$ cat config.mk
export PLATFORM = asap7
export DESIGN_NAME = controller_spi_rx
export DESIGN_NICKNAME = d
export VERILOG_FILES = /design/src/rtl/sys_io_pkg.sv /design/src/rtl/spi_byte_rx.sv /design/src/rtl/controller_spi_rx.sv
export SDC_FILE = /design/constraint.sdc
export NUM_CORES = 1
export LEC_CHECK = 0
export ABC_AREA = 1
export BUFFER_PORTS_ARGS = -buffer_cell BUFx2_ASAP7_75t_R
export CORE_ASPECT_RATIO = 0.9
export CORE_MARGIN = 1
export CORE_UTILIZATION = 61
export CORNER = TC
export CTS_CLUSTER_DIAMETER = 15
export DETAILED_ROUTE_END_ITERATION = 10
export PLACE_DENSITY = 0.83
export SYNTH_ARGS = -nofsm -noshare
export SYNTH_HDL_FRONTEND = slang
export SYNTH_SLANG_ARGS = --single-unit
$ cat constraint.sdc
# times in ps, capacitances in fF
create_clock -name clk_in -period 859 [get_ports clk_in]
set_input_delay 42.95 -clock clk_in [delete_from_list [all_inputs] [get_ports clk_in]]
set_output_delay 42.95 -clock clk_in [all_outputs]
set_load 5 [all_outputs]
$ cat src/rtl/sys_io_pkg.sv
// rtl/sys_io_pkg.sv - shared constants, FSM states and packet struct for the controller receiver (CONTROLLER_CHECKSUM_EN adds the CSUM state)
package sys_io_pkg;

    // Framing byte that starts every controller packet
    localparam logic [7:0] SYNC_BYTE = 8'hA5;

    typedef enum logic [2:0] {
        ST_HUNT = 3'd0,
        ST_BTN  = 3'd1,
        ST_JX   = 3'd2,
`ifdef CONTROLLER_CHECKSUM_EN
        ST_JY   = 3'd3,
        ST_CSUM = 3'd4
`else
        ST_JY   = 3'd3
`endif
    } state_t;

    typedef struct packed {
        logic [7:0] buttons;
        logic [7:0] joystick_x;
        logic [7:0] joystick_y;
    } controller_t;

    // No buttons pressed, both axes centred
    localparam controller_t CONTROLLER_RESET = '{
        buttons:    8'h00,
        joystick_x: 8'h80,
        joystick_y: 8'h80
    };

endpackage

$ cat src/rtl/spi_byte_rx.sv
// rtl/spi_byte_rx.sv - synchronizes the serial clock/data pair and assembles MSB-first bytes
module spi_byte_rx #(
    parameter int SYNC_STAGES = 2
) (
    input  logic       clk_in,
    input  logic       rst_in,
    input  logic       chip_clk_raw,
    input  logic       chip_data_raw,
    input  logic       clear_bits,
    output logic       clk_edge,
    output logic [2:0] bit_count,
    output logic [7:0] byte_data,
    output logic       byte_done
);

    logic [SYNC_STAGES-1:0] clk_sync;
    logic [SYNC_STAGES-1:0] data_sync;
    logic                   clk_s;
    logic                   data_s;
    logic                   clk_prev;
    logic [7:0]             shift_q;

    // Multi-flop synchronizers; the raw pins feed nothing but stage 0
    always_ff @(posedge clk_in or posedge rst_in) begin
        if (rst_in) begin
            clk_sync  <= '0;
            data_sync <= '0;
        end else begin
            clk_sync[0]  <= chip_clk_raw;
            data_sync[0] <= chip_data_raw;
            for (int i = 1; i < SYNC_STAGES; i++) begin
                clk_sync[i]  <= clk_sync[i-1];
                data_sync[i] <= data_sync[i-1];
            end
        end
    end

    assign clk_s  = clk_sync[SYNC_STAGES-1];
    assign data_s = data_sync[SYNC_STAGES-1];

    // Previous synchronized clock level for rising-edge detection
    always_ff @(posedge clk_in or posedge rst_in) begin
        if (rst_in) begin
            clk_prev <= 1'b0;
        end else begin
            clk_prev <= clk_s;
        end
    end

    assign clk_edge = clk_s & ~clk_prev;

    // Shift in one bit per edge; an edge wins over a concurrent clear request
    always_ff @(posedge clk_in or posedge rst_in) begin
        if (rst_in) begin
            shift_q   <= 8'h00;
            bit_count <= 3'd0;
            byte_data <= 8'h00;
            byte_done <= 1'b0;
        end else begin
            byte_done <= 1'b0;
            if (clk_edge) begin
                shift_q   <= {shift_q[6:0], data_s};
                bit_count <= bit_count + 3'd1;
                if (bit_count == 3'd7) begin
                    byte_data <= {shift_q[6:0], data_s};
                    byte_done <= 1'b1;
                end
            end else if (clear_bits) begin
                bit_count <= 3'd0;
            end
        end
    end

endmodule

$ cat src/rtl/controller_spi_rx.sv
// rtl/controller_spi_rx.sv - controller packet framer with idle timeout and atomic commit (CONTROLLER_CHECKSUM_EN enables checksum byte)
module controller_spi_rx
    import sys_io_pkg::*;
#(
    parameter int SYNC_STAGES    = 2,
    parameter int TIMEOUT_CYCLES = 100000
) (
    input  logic       clk_in,
    input  logic       rst_in,
    input  logic       chip_clk_raw,
    input  logic       chip_data_raw,
    output logic [7:0] buttons,
    output logic [7:0] joystick_x,
    output logic [7:0] joystick_y,
    output logic       packet_valid,
    output logic [7:0] last_raw_byte,
    output logic       frame_error
);

    localparam int                IDLE_W   = $clog2(TIMEOUT_CYCLES + 1);
    localparam logic [IDLE_W-1:0] IDLE_MAX = IDLE_W'(TIMEOUT_CYCLES);

    state_t            state;
    state_t            state_next;
    logic              clk_edge;
    logic [2:0]        bit_count;
    logic [7:0]        rx_byte;
    logic              byte_done;
    logic [IDLE_W-1:0] idle_cnt;
    logic              timeout_abort;
    logic              cap_btn;
    logic              cap_jx;
    logic              commit;
    controller_t       commit_value;
    controller_t       committed;
    logic [7:0]        shadow_btn;
    logic [7:0]        shadow_jx;
`ifdef CONTROLLER_CHECKSUM_EN
    logic              cap_jy;
    logic              csum_bad;
    logic [7:0]        shadow_jy;
`endif

    spi_byte_rx #(
        .SYNC_STAGES (SYNC_STAGES)
    ) u_byte_rx (
        .clk_in        (clk_in),
        .rst_in        (rst_in),
        .chip_clk_raw  (chip_clk_raw),
        .chip_data_raw (chip_data_raw),
        .clear_bits    (timeout_abort),
        .clk_edge      (clk_edge),
        .bit_count     (bit_count),
        .byte_data     (rx_byte),
        .byte_done     (byte_done)
    );

    // Idle counter: cleared by every serial clock edge, saturates at the timeout
    always_ff @(posedge clk_in or posedge rst_in) begin
        if (rst_in) begin
            idle_cnt <= '0;
        end else if (clk_edge) begin
            idle_cnt <= '0;
        end else if (idle_cnt != IDLE_MAX) begin
            idle_cnt <= idle_cnt + 1'b1;
        end
    end

    // Abort only when something is in flight; a same-cycle edge keeps the transfer alive
    assign timeout_abort = (idle_cnt == IDLE_MAX) && !clk_edge &&
                           ((bit_count != 3'd0) || (state != ST_HUNT));

    // State register
    always_ff @(posedge clk_in or posedge rst_in) begin
        if (rst_in) begin
            state <= ST_HUNT;
        end else begin
            state <= state_next;
        end
    end

    // Next state, shadow capture strobes and commit decision
    always_comb begin
        state_next   = state;
        cap_btn      = 1'b0;
        cap_jx       = 1'b0;
        commit       = 1'b0;
`ifdef CONTROLLER_CHECKSUM_EN
        cap_jy       = 1'b0;
        csum_bad     = 1'b0;
        commit_value = '{buttons: shadow_btn, joystick_x: shadow_jx, joystick_y: shadow_jy};
`else
        commit_value = '{buttons: shadow_btn, joystick_x: shadow_jx, joystick_y: rx_byte};
`endif
        if (byte_done) begin
            case (state)
                ST_HUNT: begin
                    if (rx_byte == SYNC_BYTE) begin
                        state_next = ST_BTN;
                    end
                end
                ST_BTN: begin
                    cap_btn    = 1'b1;
                    state_next = ST_JX;
                end
                ST_JX: begin
                    cap_jx     = 1'b1;
                    state_next = ST_JY;
                end
`ifdef CONTROLLER_CHECKSUM_EN
                ST_JY: begin
                    cap_jy     = 1'b1;
                    state_next = ST_CSUM;
                end
                ST_CSUM: begin
                    if (rx_byte == (shadow_btn ^ shadow_jx ^ shadow_jy)) begin
                        commit = 1'b1;
                    end else begin
                        csum_bad = 1'b1;
                    end
                    state_next = ST_HUNT;
                end
`else
                ST_JY: begin
                    commit     = 1'b1;
                    state_next = ST_HUNT;
                end
`endif
                default: begin
                    state_next = ST_HUNT;
                end
            endcase
        end else if (timeout_abort) begin
            state_next = ST_HUNT;
        end
    end

    // Shadow registers hold the packet until it is complete
    always_ff @(posedge clk_in or posedge rst_in) begin
        if (rst_in) begin
            shadow_btn <= 8'h00;
            shadow_jx  <= 8'h00;
`ifdef CONTROLLER_CHECKSUM_EN
            shadow_jy  <= 8'h00;
`endif
        end else begin
            if (cap_btn) begin
                shadow_btn <= rx_byte;
            end
            if (cap_jx) begin
                shadow_jx <= rx_byte;
            end
`ifdef CONTROLLER_CHECKSUM_EN
            if (cap_jy) begin
                shadow_jy <= rx_byte;
            end
`endif
        end
    end

    // Visible outputs: whole-packet commit, raw byte mirror and status pulses
    always_ff @(posedge clk_in or posedge rst_in) begin
        if (rst_in) begin
            committed     <= CONTROLLER_RESET;
            last_raw_byte <= 8'h00;
            packet_valid  <= 1'b0;
            frame_error   <= 1'b0;
        end else begin
            packet_valid <= commit;
`ifdef CONTROLLER_CHECKSUM_EN
            frame_error  <= timeout_abort | csum_bad;
`else
            frame_error  <= timeout_abort;
`endif
            if (commit) begin
                committed <= commit_value;
            end
            if (byte_done) begin
                last_raw_byte <= rx_byte;
            end
        end
    end

    assign buttons    = committed.buttons;
    assign joystick_x = committed.joystick_x;
    assign joystick_y = committed.joystick_y;

endmodule

$ cat asap7_excerpts/config.mk
# Excerpt of asap7/config.mk
# A value set with ?= is a default, which the design's own settings replace.
export DONT_USE_CELLS          = *x1p*_ASAP7* *xp*_ASAP7*
export DONT_USE_CELLS          += SDF* ICG*
export IO_PLACER_H             ?= M4
export IO_PLACER_V             ?= M5
export PLACE_DENSITY ?= 0.60
export MIN_ROUTING_LAYER       ?= M2
export MIN_CLK_ROUTING_LAYER   ?= M4
export MAX_ROUTING_LAYER       ?= M7
$ cat asap7_excerpts/tech.lef
# Excerpt of asap7/lef/asap7_tech_1x_201209.lef
LAYER M2
  TYPE ROUTING ;
  DIRECTION HORIZONTAL ;
  WIDTH 0.018 ;
  PITCH 0.045 0.036 ;
END M2
LAYER M3
  TYPE ROUTING ;
  DIRECTION VERTICAL ;
  PITCH 0.036 ;
  WIDTH 0.018 ;
END M3
LAYER M4
  TYPE ROUTING ;
  DIRECTION HORIZONTAL ;
  PITCH 0.048 ;
  WIDTH 0.024 ;
END M4
LAYER M5
  TYPE ROUTING ;
  DIRECTION VERTICAL ;
  PITCH 0.048 ;
  WIDTH 0.024 ;
END M5
LAYER M6
  TYPE ROUTING ;
  DIRECTION HORIZONTAL ;
  PITCH 0.064 ;
  WIDTH 0.032 ;
END M6
LAYER M7
  TYPE ROUTING ;
  DIRECTION VERTICAL ;
  PITCH 0.064 ;
  WIDTH 0.032 ;
  TYPE ROUTING ;
  DIRECTION VERTICAL ;
END M7
# Excerpt of asap7/lef/asap7sc7p5t_28_R_1x_220121a.lef
SITE asap7sc7p5t
  CLASS CORE ;
  SIZE 0.054 BY 0.270 ;
END asap7sc7p5t
$ cat asap7_excerpts/setRC.tcl
# Excerpt of asap7/setRC.tcl
# kohm/um and fF/um, for estimates until the routed wires are extracted.
set_layer_rc -layer M2 -resistance 4.62311E-02 -capacitance 1.84542E-01
set_layer_rc -layer M3 -resistance 3.63251E-02 -capacitance 1.53955E-01
set_layer_rc -layer M4 -resistance 2.03083E-02 -capacitance 1.89434E-01
set_layer_rc -layer M5 -resistance 1.93005E-02 -capacitance 1.71593E-01
set_layer_rc -layer M6 -resistance 1.18619E-02 -capacitance 1.76146E-01
set_layer_rc -layer M7 -resistance 1.25311E-02 -capacitance 1.47030E-01
set_wire_rc -signal -resistance 3.23151E-02 -capacitance 1.73323E-01
set_wire_rc -clock -resistance 5.13971E-02 -capacitance 1.44549E-01
$ cat asap7_excerpts/cells.lib
/* Excerpt of the cell library that the flow read, with its values unchanged. Cells: for some kinds
   of gate, the type with the most total area after synthesis of run 1. Some cells of the worst
   setup path after layout of run 1 are included. Some of that path's arcs have their delay table,
   with only the index points near the path's slews and loads. Where several tables fit an arc's
   edges, the slowest sets its delay; tables that set no delay on this path are left out. All files
   have the units and conditions of the first. Everything else is left out. */
/* asap7/lib/NLDM/asap7sc7p5t_AO_RVT_TT_nldm_211120.lib.gz */
library (asap7sc7p5t_AO_RVT_TT_nldm_211120) {
  delay_model : table_lookup;
  capacitive_load_unit (1,ff);
  leakage_power_unit : "1pW";
  time_unit : "1ps";
  voltage_unit : "1V";
  nom_temperature : 25;
  nom_voltage : 0.7;
  operating_conditions (PVT_0P7V_25C) {
    process : 1;
    temperature : 25;
    voltage : 0.7;
  }
  lu_table_template (delay_template_7x7_x1) {
    variable_1 : input_net_transition;
    variable_2 : total_output_net_capacitance;
  }
  cell (AO21x1_ASAP7_75t_R) {
    area : 0.08748;
    leakage_power () {
      value : 121.333;
    }
    pin (Y) {
      direction : output;
      function : "(A1 * A2) + (B)";
    }
    pin (A1) {
      direction : input;
      capacitance : 0.556025;
      rise_capacitance : 0.556025;
      fall_capacitance : 0.547479;
    }
    pin (A2) {
      direction : input;
      capacitance : 0.57002;
      rise_capacitance : 0.57002;
      fall_capacitance : 0.56961;
    }
    pin (B) {
      direction : input;
      capacitance : 0.570737;
      rise_capacitance : 0.56451;
      fall_capacitance : 0.570737;
    }
  }
  cell (AO21x2_ASAP7_75t_R) {
    area : 0.10206;
    pin (Y) {
      direction : output;
      function : "(A1 * A2) + (B)";
      timing () {
        related_pin : "B";
        timing_sense : positive_unate;
        timing_type : combinational;
        when : "(!A1 * A2)";
        cell_rise (delay_template_7x7_x1) {
          index_1 ("20, 40, 80");
          index_2 ("1.44, 2.88");
          values ( \
            "20.6927, 23.9607", \
            "25.7721, 29.0122", \
            "32.6044, 36.0854" \
          );
        }
      }
    }
    pin (A1) {
      direction : input;
      capacitance : 0.556339;
      rise_capacitance : 0.556339;
      fall_capacitance : 0.548766;
    }
    pin (A2) {
      direction : input;
      capacitance : 0.5718;
      rise_capacitance : 0.5718;
      fall_capacitance : 0.571398;
    }
    pin (B) {
      direction : input;
      capacitance : 0.572446;
      rise_capacitance : 0.565206;
      fall_capacitance : 0.572446;
    }
  }
}
/* asap7/lib/NLDM/asap7sc7p5t_INVBUF_RVT_TT_nldm_220122.lib.gz */
library (asap7sc7p5t_INVBUF_RVT_TT_nldm_211120) {
  lu_table_template (delay_template_7x7_x1) {
    variable_1 : input_net_transition;
    variable_2 : total_output_net_capacitance;
  }
  cell (INVx8_ASAP7_75t_R) {
    area : 0.1458;
    pin (Y) {
      direction : output;
      function : "!A";
      timing () {
        related_pin : "A";
        timing_sense : negative_unate;
        timing_type : combinational;
        cell_fall (delay_template_7x7_x1) {
          index_1 ("80, 160");
          index_2 ("11.52, 23.04, 46.08, 92.16");
          values ( \
            "23.3935, 33.096, 47.3367, 68.9732", \
            "30.5408, 43.8776, 63.523, 92.5812" \
          );
        }
      }
    }
    pin (A) {
      direction : input;
      capacitance : 4.61057;
      rise_capacitance : 4.61057;
      fall_capacitance : 4.60787;
    }
  }
}
/* asap7/lib/NLDM/asap7sc7p5t_SEQ_RVT_TT_nldm_220123.lib */
library (asap7sc7p5t_SEQ_RVT_TT_nldm_220123) {
  lu_table_template (delay_template_7x7) {
    variable_1 : input_net_transition;
    variable_2 : total_output_net_capacitance;
  }
  cell (DFFASRHQNx1_ASAP7_75t_R) {
    area : 0.37908;
    leakage_power () {
      value : 288.555;
    }
    pin (QN) {
      direction : output;
      function : "IQN";
      timing () {
        related_pin : "CLK";
        timing_sense : non_unate;
        timing_type : rising_edge;
        cell_fall (delay_template_7x7) {
          index_1 ("10, 20, 40");
          index_2 ("11.52, 23.04, 46.08");
          values ( \
            "103.994, 142.767, 217.848", \
            "107.359, 146.133, 221.215", \
            "113.046, 151.79, 226.828" \
          );
        }
      }
    }
    pin (CLK) {
      direction : input;
      capacitance : 0.462899;
      rise_capacitance : 0.462899;
      fall_capacitance : 0.461096;
    }
    pin (D) {
      direction : input;
      capacitance : 0.561679;
      rise_capacitance : 0.561679;
      fall_capacitance : 0.558755;
    }
    pin (RESETN) {
      direction : input;
      capacitance : 0.73979;
      rise_capacitance : 0.73979;
      fall_capacitance : 0.737324;
    }
    pin (SETN) {
      direction : input;
      capacitance : 1.07945;
      rise_capacitance : 1.07724;
      fall_capacitance : 1.07945;
    }
    ff (IQN,IQNN) {
      clear : "!SETN";
      clocked_on : "CLK";
      next_state : "!D";
      preset : "!RESETN";
    }
  }
}
/* asap7/lib/NLDM/asap7sc7p5t_SIMPLE_RVT_TT_nldm_211120.lib.gz */
library (asap7sc7p5t_SIMPLE_RVT_TT_nldm_211120) {
  lu_table_template (delay_template_7x7_x1) {
    variable_1 : input_net_transition;
    variable_2 : total_output_net_capacitance;
  }
  cell (AND3x2_ASAP7_75t_R) {
    area : 0.10206;
    pin (Y) {
      direction : output;
      function : "(A * B * C)";
      timing () {
        related_pin : "A";
        timing_sense : positive_unate;
        timing_type : combinational;
        cell_rise (delay_template_7x7_x1) {
          index_1 ("20, 40");
          index_2 ("11.52, 23.04");
          values ( \
            "54.6271, 77.883", \
            "60.3513, 83.6053" \
          );
        }
      }
    }
    pin (A) {
      direction : input;
      capacitance : 0.590458;
      rise_capacitance : 0.589166;
      fall_capacitance : 0.590458;
    }
    pin (B) {
      direction : input;
      capacitance : 0.550805;
      rise_capacitance : 0.550805;
      fall_capacitance : 0.539369;
    }
    pin (C) {
      direction : input;
      capacitance : 0.584114;
      rise_capacitance : 0.584114;
      fall_capacitance : 0.571866;
    }
  }
  cell (NOR2x1_ASAP7_75t_R) {
    area : 0.08748;
    leakage_power () {
      value : 82.0628;
    }
    pin (Y) {
      direction : output;
      function : "(!A * !B)";
      timing () {
        related_pin : "B";
        timing_sense : negative_unate;
        timing_type : combinational;
        cell_rise (delay_template_7x7_x1) {
          index_1 ("20, 40, 80");
          index_2 ("0.72, 1.44");
          values ( \
            "12.2779, 15.8252", \
            "15.6756, 20.4139", \
            "19.9003, 26.358" \
          );
        }
      }
    }
    pin (A) {
      direction : input;
      capacitance : 1.00136;
      rise_capacitance : 0.963743;
      fall_capacitance : 1.00136;
    }
    pin (B) {
      direction : input;
      capacitance : 1.01718;
      rise_capacitance : 1.01718;
      fall_capacitance : 1.01471;
    }
  }
}
# == The excerpt's cells in the synthesized netlist of run 1 ==
# synth_cells_by_type
lib_cell,n,area_um2
DFFASRHQNx1,93,35.254
NOR2x1,72,6.299
AO21x1,49,4.287
AO21x2,15,1.531
INVx8,2,0.292
AND3x2,1,0.102
types not in the excerpt (23),188,16.038
total,420,63.802

# == Slew, load and delay along the final worst setup path of run 1 ==
# Extracted parasitics: loads include the wires, and delays are computed at the effective capacitance, not at the whole load.
# layout_launch
path_kind,reg-to-reg
launch_clock_arrival_ps,63.5
# layout_path_arcs
lib_cell,arc,edge_in_out,input_wire_delay_ps,input_slew_ps,load_cap_fF,cell_delay_ps,out_arrival_ps
DFFASRHQNx1,CLK to QN,rise to fall,0.0,27.6,20.83,139.8,203.3
INVx8,A to Y,fall to rise,2.5,162.1,4.61,25.5,231.4
AND3x2,A to Y,rise to rise,0.4,31.4,20.20,73.4,305.2
INVx8,A to Y,rise to fall,1.9,101.5,30.36,37.0,344.1
NOR2x1,B to Y,fall to rise,8.8,62.6,0.79,18.6,371.5
AO21x2,B to Y,rise to rise,0.1,22.7,0.66,19.6,391.2
# layout_capture
arrival_time_ps,391.2
required_ps,906.0
path_slack_ps,514.7

==> results of run 1 <==
-- critical path, cell delays in order (launching register included) --
cell	delay [ps]
DFFASRHQNx1	140
INVx8	25
AND3x2	73
INVx8	37
NOR2x1	19
AO21x2	20
-- cells in the mapped netlist, types with 2 or more instances --
master and number:
DFFASRHQNx1 93, NOR2x1 72, INVx1 69, AO21x1 49, NAND2x1 24, AND3x1 16
AO21x2 15, OA21x2 14, OAI21x1 11, AOI21x1 9, AND2x2 7, BUFx6f 6
BUFx12f 5, OR3x1 5, AND4x1 4, BUFx3 4, NOR2x2 3, INVx8 2
NAND3x1 2
-- kinds of logic (layout without fill, tap and decap cells) --
| logic type | after synthesis | in the layout | synth area share, % |
|---|---|---|---|
| and+or+nand+nor | 137 | 137 | 19.7 |
| AOI/OAI and AO/OA | 100 | 100 | 15.5 |
| DFF | 93 | 93 | 55.3 |
| buffers and inverters | 89 | 132 | 9.48 |
| other | 1 | 93 | 0.0686 |
-- through the flow --
step | util [%] | hold slack [ps] | area (um^2) | total power [mW]
global route | 71.1 | 4.77 | 72.2 | 0.235
CTS | 71.1 | 8.11 | 72.2 | 0.228
floorplan | - | 32.6 | 67.8 | 0.151
detailed placement | 69.0 | 48.4 | 70.1 | 0.161
global placement | 69.0 | 47.1 | 70.1 | 0.160
finish | 71.1 | 8.47 | 72.2 | 0.228
-- per-layer routing --
layer | track usage, % | wire length, um | up-vias
M1 | - | - | 1478
M2 | 21.5 | 367 | 2046
M3 | 16.6 | 477 | 263
M4 | 2.04 | 108 | 29
M5 | 1.91 | 22 | 0
M6 | 0 | 0 | 0
M7 | 0 | 0 | -
-- power groups by stage --
| stage | clock, mW | combinational (mW) | sequential, mW |
|---|---|---|---|
| after floorplan | 0 | 0.0410 | 0.110 |
| after global routing | 0.0734 | 0.0520 | 0.110 |
| after global placement | 0 | 0.0481 | 0.112 |
| after CTS | 0.0692 | 0.0492 | 0.109 |
| final | 0.0693 | 0.0492 | 0.109 |
| after detailed placement | 0 | 0.0486 | 0.112 |
-- area by class of cell --
class,count,area (um^2)
multi-input cells,237,22.5
clock buffers,10,0.991
flip-flops and latches,93,35.3
repair buffers,43,3.15
clock inverters,6,0.773
fillers,512,29.3
tie cells,93,4.07
inverters,73,3.47
well taps,70,2.04
-- worst paths after layout --
kind	startpoint	endpoint	cells after the start
setup reg to reg	u_byte_rx.byte_done	joystick_x[1]	5
min in group asynchronous	rst_in	packet_valid	3
max in group asynchronous	rst_in	joystick_y[7]	4
hold / removal	chip_data_raw	u_byte_rx.data_sync[0]	3
hold reg to reg	u_byte_rx.clk_sync[0]	u_byte_rx.clk_sync[1]	1
setup / recovery	u_byte_rx.byte_done	joystick_x[1]	5
-- registers in the layout (all words and copies together) (netlist names) --
name and count:
idle_cnt 17, buttons 8, joystick_x 8, joystick_y 8, last_raw_byte 8, shadow_btn 8, shadow_jx 8, u_byte_rx.byte_data 8
u_byte_rx.shift_q 7, u_byte_rx.bit_count 3, state 2, u_byte_rx.clk_sync 2, u_byte_rx.data_sync 2, frame_error 1, packet_valid 1, u_byte_rx.byte_done 1
u_byte_rx.clk_prev 1
==> impl_metrics.yaml, run 1 <==
outcome:
  status: "finished, final reports clean"
timing:
  max_freq_ghz: 2.90
  fin_ws_ps: 515
  finalMaxSlewViolations: 0
  tns_ps: 0
  finalSetupViolCount: 0
  min_period_ps: 344
  maxSlewHeadroom_pct: 38.3
  finalHoldViolCount: 0
  fin_skew_ps: 5.66
  worstMarginPinSlew_ps: 197
  rsz0062_at_grt: "no"
  fin_crit_sh_pct: 40.1
worst_setup_path:
  endpoint_kind: "flop"
  startpoint_type: "flop"
  rrSetupSlack_ps: 515
  crit_arrival_ps: 391
  crit_type: "flop to flop"
  crit_path_max_fanout: 32
  required_ps: 906
global_route:
  grt_pass1_wl_um: 1670
  grt_usage_pct: 8.51
  grt_max_degree: 60
  grt_pass1_vias: 3587
  overflow: 0
route:
  drt_pass1_iterations: 4
  wirelength_um: 976
  routedWlPerCell_um: 1.56
  ant_nets: 0
  route.detailed.drc: 0
  viasPerCell: 6.11
  drt-initial-drc-count: 119
  num_vias: 3816
clock_tree:
  cts_hold_buf: 5
  cts_setup_buffers: 0
  insertion_delay_ps: 65
  cts_sinks: 93
  clk_path_buf_depth: 2
  cts_buffers: 9
  cts_tree: "built"
  h-tree-depth: 3
  path_clk_slew_ps: 29
  cts_resized: 0
  root_buffer: "BUFx4"
cells_and_area:
  stdcell_count: 625
  layout_common_cells: "93 x DFFASRHQNx1, 93 x TIEHIx1, 72 x NOR2x1"
  drive_above_1_share_pct: 19.1
  antenna_cells: 0
  nNetsFinal: 554
  area_growth_pct: 13.2
die:
  dieHeight_um: 11.7
  die_w_um: 12.8
  start_util_pct: 62.8
  die_area_um2: 150
  coreArea_um2: 102
  rows: 35
  ioPinCount: 38
logic_synthesis:
  ys_ff_latch: 93
  synth_warnings: 1
  yosysTopAreaCellShare_pct: 55.3
  yosysUniqueCellTypes: 29
  syn_area_um2: 63.8
  synth_area_leader_cell: "DFFASRHQNx1"
  synth-main-ff-cell: "DFFASRHQNx1"
  ys_seq_area_share_pct: 55.3
  post_synth_inst_count: 420
  yosys-top-cells-area: "DFFASRHQNx1 55%, NOR2x1 9.9%, AO21x1 6.7%, INVx1 4.7%, NAND2x1 3.3%"
  async_flop_share_pct: 100
  syn_avg_cell_area_um2: 0.152
placement:
  port_buffers: 37
  placed_cells: 604
  hpwl_um: 727
  dp_slack_ps: 525
  gp_congestion: 0.559
power:
  power_frac_seq_pct: 48.0
  pwr-share-clk_pct: 30.4
  switching_share_pct: 38.7
  pwr-share-comb_pct: 21.6
  netSwitchingPower_uw: 88.2
  internal_power_uw: 140
  p_per_area_mw_per_mm2: 3160
  ir_worst_vdd_mv: 1.96
  power_leakage_nw: 48.6
hold_path:
  hp-class: "input port to flop"
flow_run:
  maxCapViolations: 0
(Power assumes the default switching activity.)
==> inputs of run 2 (changes only) <==
--- a/config.mk
+++ b/config.mk
@@ -9,11 +9,11 @@
 export BUFFER_PORTS_ARGS = -buffer_cell BUFx2_ASAP7_75t_R
 export CORE_ASPECT_RATIO = 0.9
 export CORE_MARGIN = 1
-export CORE_UTILIZATION = 61
+export CORE_UTILIZATION = 60
 export CORNER = TC
 export CTS_CLUSTER_DIAMETER = 15
 export DETAILED_ROUTE_END_ITERATION = 10
-export PLACE_DENSITY = 0.83
+export PLACE_DENSITY = 0.81
 export SYNTH_ARGS = -nofsm -noshare
 export SYNTH_HDL_FRONTEND = slang
 export SYNTH_SLANG_ARGS = --single-unit
==> constraint.sdc (replaced) <==
# times in ps, capacitances in fF
create_clock -name clk_in -period 340 [get_ports clk_in]
set_input_delay 17 -clock clk_in [delete_from_list [all_inputs] [get_ports clk_in]]
set_output_delay 17 -clock clk_in [all_outputs]
set_load 5 [all_outputs]
==> run 2 against run 1 <==
Net effect: register-to-register slack got worse by 460 ps; combinational power increased to 2.6 times the previous value; count of clock-buffer cells in the layout unchanged; critical path type unchanged; critical endpoint is now u_byte_rx.byte_data[0]; first-iteration DRC count decreased by 27%; worst setup slack got worse by 460 ps; largest power group unchanged; global-route usage increased by 0.14 points.
==> impl_metrics.yaml, run 2 (synthesis gave the netlist of run 1 again) <==
clock_tree:
  cts_tree: "built"
  h-tree-depth: 3
  insertion_delay_ps: 66
  path_clk_slew_ps: 31
  cts_buffers: 9
  root_buffer: "BUFx4"
  cts_resized: 0
  cts_sinks: 93
  clk_path_buf_depth: 2
route:
  routedWlPerCell_um: 1.63
  wl_m3_um: 528
  drt-initial-drc-count: 87
  m2Wirelength_um: 381
  route.detailed.drc: 0
  num_vias: 3907
  drt_pass1_iterations: 4
  wirelength_um: 1030
  dr_wl_m4_um: 105
  viasPerCell: 6.18
  ant_nets: 0
timing:
  maxSlewHeadroom_pct: 48.5
  min_period_ps: 289
  worstMarginPinSlew_ps: 165
  rsz0062_at_grt: "no"
  finalHoldViolCount: 0
  fin_skew_ps: 5.18
  max_freq_ghz: 3.46
  tns_ps: 0
  finalSetupViolCount: 0
  finalMaxSlewViolations: 0
  fin_crit_sh_pct: 85.1
  hold-worst-slack_ps: 14.0
placement:
  port_buffers: 37
  gp_congestion: 0.550
  placed_cells: 606
  dpl_cell_area_um2: 70.3
  hpwl_um: 751
cells_and_area:
  largest_register_ffs: 17
  nNetsFinal: 561
  antenna_cells: 0
  area_growth_pct: 15.0
  layout_common_cells: "93 x DFFASRHQNx1, 93 x TIEHIx1, 72 x NOR2x1"
  stdcell_count: 632
  drive_above_1_share_pct: 20.1
  regMostFlops: "idle_cnt"
  fin_area_um2: 73.4
worst_setup_path:
  crit_arrival_ps: 337
  reg2reg_from: "u_byte_rx.clk_prev"
  crit_path_max_fanout: 17
  endpoint_kind: "flop"
  endpoint: "u_byte_rx.byte_data[0]"
  cp-startpoint: "u_byte_rx.clk_prev"
  required_ps: 388
  r2r-end: "u_byte_rx.byte_data[0]"
  crit_type: "flop to flop"
  r2r_cells: 4
  startpoint_type: "flop"
  rrSetupSlack_ps: 51
hold_path:
  hp-class: "input port to async pin"
flow_run:
  maxCapViolations: 0
die:
  dieHeight_um: 11.8
  coreArea_um2: 102
  start_util_pct: 62.5
  die_w_um: 12.9
  ioPinCount: 38
  rows: 35
  die_area_um2: 152
power:
  ir_worst_vdd_mv: 5.00
  p_per_area_mw_per_mm2: 8080
  power_leakage_nw: 49.8
global_route:
  grt_max_degree: 56
  grt_pass1_vias: 3697
  grt_usage_pct: 8.65
  overflow: 0
  grt_pass1_wl_um: 1710
outcome:
  status: "finished, final reports clean"
run 2: worst min path at each step:
| stage | endpoint | slack, ps | depth (start not counted) |
|---|---|---|---|
| CTS | shadow_btn[2] | 0.9 | 3 |
| finish | shadow_btn[2] | 14 | 4 |
| global placement | u_byte_rx.clk_sync[0] | 22 | 1 |
| floorplan | u_byte_rx.clk_sync[0] | 7 | 0 |
| detailed placement | u_byte_rx.clk_sync[0] | 22 | 1 |
| global route | u_byte_rx.data_sync[0] | 14 | 5 |
run 2: layout make-up:
type | instances | area (um^2)
clock buffer | 10 | 1.09
sequential | 93 | 35.3
tap | 70 | 2.04
timing repair buffer | 50 | 3.75
fill | 533 | 28.7
inverter | 73 | 3.47
multi-input combinational | 237 | 22.5
tie | 93 | 4.07
clock inverter | 6 | 1.27
run 2: power by group:
group	total [mW]	internal, mW	switching [mW]	leakage [nW]
Clock	0.191	0.0697	0.121	2.11
Combinational	0.126	0.0463	0.0800	33.9
Sequential	0.276	0.247	0.0287	13.8
run 2: critical path, stage by stage, from the launching register on:
cell	delay (ps)
DFFASRHQNx1	84
INVx2	18
NOR2x2	33
AND3x1	90
OA21x2	43
run 2: per-stage QoR:
stage | power [mW] | worst slack, ps | utilization, %
floorplan | 0.381 | 103 | -
global placement | 0.404 | 63.4 | 68.9
detailed placement | 0.406 | 57.9 | 68.9
CTS | 0.593 | 52.7 | 71.8
global route | 0.613 | 41.4 | 71.9
finish | 0.593 | 50.8 | 71.9
run 2: layer usage:
| metal | global-route usage, % | share of wire, % |
|---|---|---|
| M7 | 0 | 0 |
| M6 | 0 | 0 |
| M5 | 1.71 | 1.7 |
| M4 | 2.56 | 10 |
| M3 | 17.8 | 51 |
| M2 | 20.4 | 37 |
run 2: timing repair:
action,4_1_cts,5_1_grt
setup buffers,0,0
endpoints found under the hold margin,54,2
hold buffers,9,1
==> inputs of run 3 (changes only) <==
--- a/config.mk
+++ b/config.mk
@@ -7,13 +7,13 @@
 export LEC_CHECK = 0
 export ABC_AREA = 1
 export BUFFER_PORTS_ARGS = -buffer_cell BUFx2_ASAP7_75t_R
-export CORE_ASPECT_RATIO = 0.9
 export CORE_MARGIN = 1
 export CORE_UTILIZATION = 60
 export CORNER = TC
 export CTS_CLUSTER_DIAMETER = 15
 export DETAILED_ROUTE_END_ITERATION = 10
 export PLACE_DENSITY = 0.81
+export RECOVER_POWER = 100
 export SYNTH_ARGS = -nofsm -noshare
 export SYNTH_HDL_FRONTEND = slang
 export SYNTH_SLANG_ARGS = --single-unit
==> run 3 against run 2 <==
Net effect: the run now ends with slew limit unresolved; maximum frequency decreased by 4.1%; register-to-register slack lost 12 ps; largest power group unchanged; utilization is 1.5 points lower.
==> impl_metrics.yaml, run 3 (synthesis gave the netlist of run 1 again) <==
worst_setup_path:
  r2r-end: "u_byte_rx.byte_data[1]"
  crit_type: "input port to async pin"
  r2r_cells: 4
  required_ps: 436
  startpoint_type: "input port"
  crit_arrival_ps: 397
  rrSetupSlack_ps: 39
  crit_top_cell: "BUFx2"
  reg2reg_from: "u_byte_rx.clk_prev"
  crit_slowest_cell: "INVx1"
  crit_path_cell_trace: "BUFx2, BUFx2, BUFx2, BUFx2, INVx1, BUFx2"
  crit_path_max_fanout: 49
  endpoint_kind: "async pin"
  critPathMaxStageDelay_ps: 148
flow_run:
  maxCapViolations: 0
die:
  ioPinCount: 38
  die_w_um: 12.3
  rows: 37
  coreArea_um2: 102
  dieHeight_um: 12.3
  start_util_pct: 62.2
  die_area_um2: 152
clock_tree:
  cts_sinks: 93
  cts_setup_buffers: 0
  cts_tree: "built"
  cts_resized: 0
  insertion_delay_ps: 69
  path_clk_slew_ps: 42
  cts_buffers: 9
  clk_path_buf_depth: 2
  h-tree-depth: 3
  root_buffer: "BUFx2"
route:
  ant_nets: 0
  m2Wirelength_um: 343
  drt-initial-drc-count: 78
  num_vias: 3803
  wl_m3_um: 545
  route.detailed.drc: 0
  viasPerCell: 5.99
  dr_wl_m4_um: 68
  drt_pass1_iterations: 4
  routedWlPerCell_um: 1.56
  wirelength_um: 989
timing:
  min_period_ps: 302
  fin_skew_ps: 6.81
  finalHoldViolCount: 0
  tns_ps: 0
  maxSlewHeadroom_pct: -21.2
  worstMarginPinSlew_ps: 388
  fin_crit_sh_pct: 88.7
  rsz0062_at_grt: "no"
  finalSetupViolCount: 0
  max_freq_ghz: 3.32
  finalMaxSlewViolations: 46
cells_and_area:
  multi_input_area_um2: 22.2
  regMostFlops: "idle_cnt"
  fill_cells: 556
  largest_register_ffs: 17
  nNetsFinal: 561
  drive_above_1_share_pct: 19.1
  antenna_cells: 0
  area_growth_pct: 13.2
  fin_area_um2: 72.2
  layout_common_cells: "93 x DFFASRHQNx1, 93 x TIEHIx1, 74 x NOR2x1"
  final_util_pct: 70.4
  ff_latch_area_um2: 35.3
outcome:
  status: "complete, but fails checks"
  violations: "slew limit"
power:
  power_leakage_nw: 48.7
  p_per_area_mw_per_mm2: 7870
  ir_worst_vdd_mv: 2.81
global_route:
  grt_max_degree: 50
  grt_pass1_vias: 3637
  overflow: 0
  grt_pass1_wl_um: 1680
  grt_usage_pct: 8.61
placement:
  gp_congestion: 0.547
  dpl_cell_area_um2: 70.3
  port_buffers: 37
  hpwl_um: 722
hold_path:
  worstHoldStart: "chip_data_raw"
  whs_endpoint: "u_byte_rx.data_sync[0]"
  holdPathStages: 5
  hp-class: "input port to flop"
## run 3: area by class of cell
| type | count | area share, % |
|---|---|---|
| clock buffer | 11 | 1.47 |
| clock inverter | 4 | 0.505 |
| inverter | 73 | 4.75 |
| multi-input combinational | 237 | 30.8 |
| sequential | 93 | 48.8 |
| tap | 74 | 2.99 |
| tie | 93 | 5.63 |
| timing repair buffer | 50 | 5.05 |
## run 3: what timing repair did
action | CTS | global route
setup endpoints to repair | 0 | 0
endpoints found under the hold margin | 46 | 4
hold buffers | 10 | 1
## run 3: power by group
group / internal [mW] / leakage (nW) / total, mW / switching (mW)
clock network: 0.0576 / 1.66 / 0.167 / 0.109
logic: 0.0459 / 33.2 / 0.126 / 0.0797
registers: 0.246 / 13.8 / 0.275 / 0.0293
total: 0.350 / 48.7 / 0.568 / 0.219
## run 3: through the flow
| step | power, mW | hold slack (ps) | setup WS, ps | std cells |
|---|---|---|---|---|
| floorplan | 0.381 | 6.62 | 103 | 512 |
| global placement | 0.406 | 22.4 | 63.5 | 609 |
| detailed placement | 0.408 | 22.5 | 57.2 | 609 |
| CTS | 0.570 | 1.10 | 47.3 | 634 |
| global route | 0.589 | 1.73 | 21.7 | 635 |
| finish | 0.568 | 8.30 | 38.4 | 635 |
## run 3: layer usage
metal,track usage (%),up-vias,share of wire [%]
M5,3.16,0,3.1
M2,17.9,2117,35
M6,0,0,0
M4,1.91,39,6.9
M3,19.1,156,55
M7,0,-,0
M1,-,1491,-
## run 3: how the worst max path moves through the flow
| stage | startpoint | to | slack, ps | cells past startpoint |
|---|---|---|---|---|
| floorplan | u_byte_rx.clk_prev | u_byte_rx.bit_count[1] | 103 | 7 |
| global placement | u_byte_rx.clk_prev | u_byte_rx.byte_data[1] | 64 | 4 |
| detailed placement | u_byte_rx.clk_prev | u_byte_rx.byte_data[1] | 57 | 4 |
| CTS | u_byte_rx.clk_prev | u_byte_rx.byte_data[1] | 47 | 4 |
| global route | rst_in | last_raw_byte[7] | 22 | 6 |
| finish | rst_in | idle_cnt[14] | 38 | 6 |
## run 3: worst max-delay path, delay by kind of cell
kind / cells / cell delay [ps]
buffers and inverters: 6 / 351
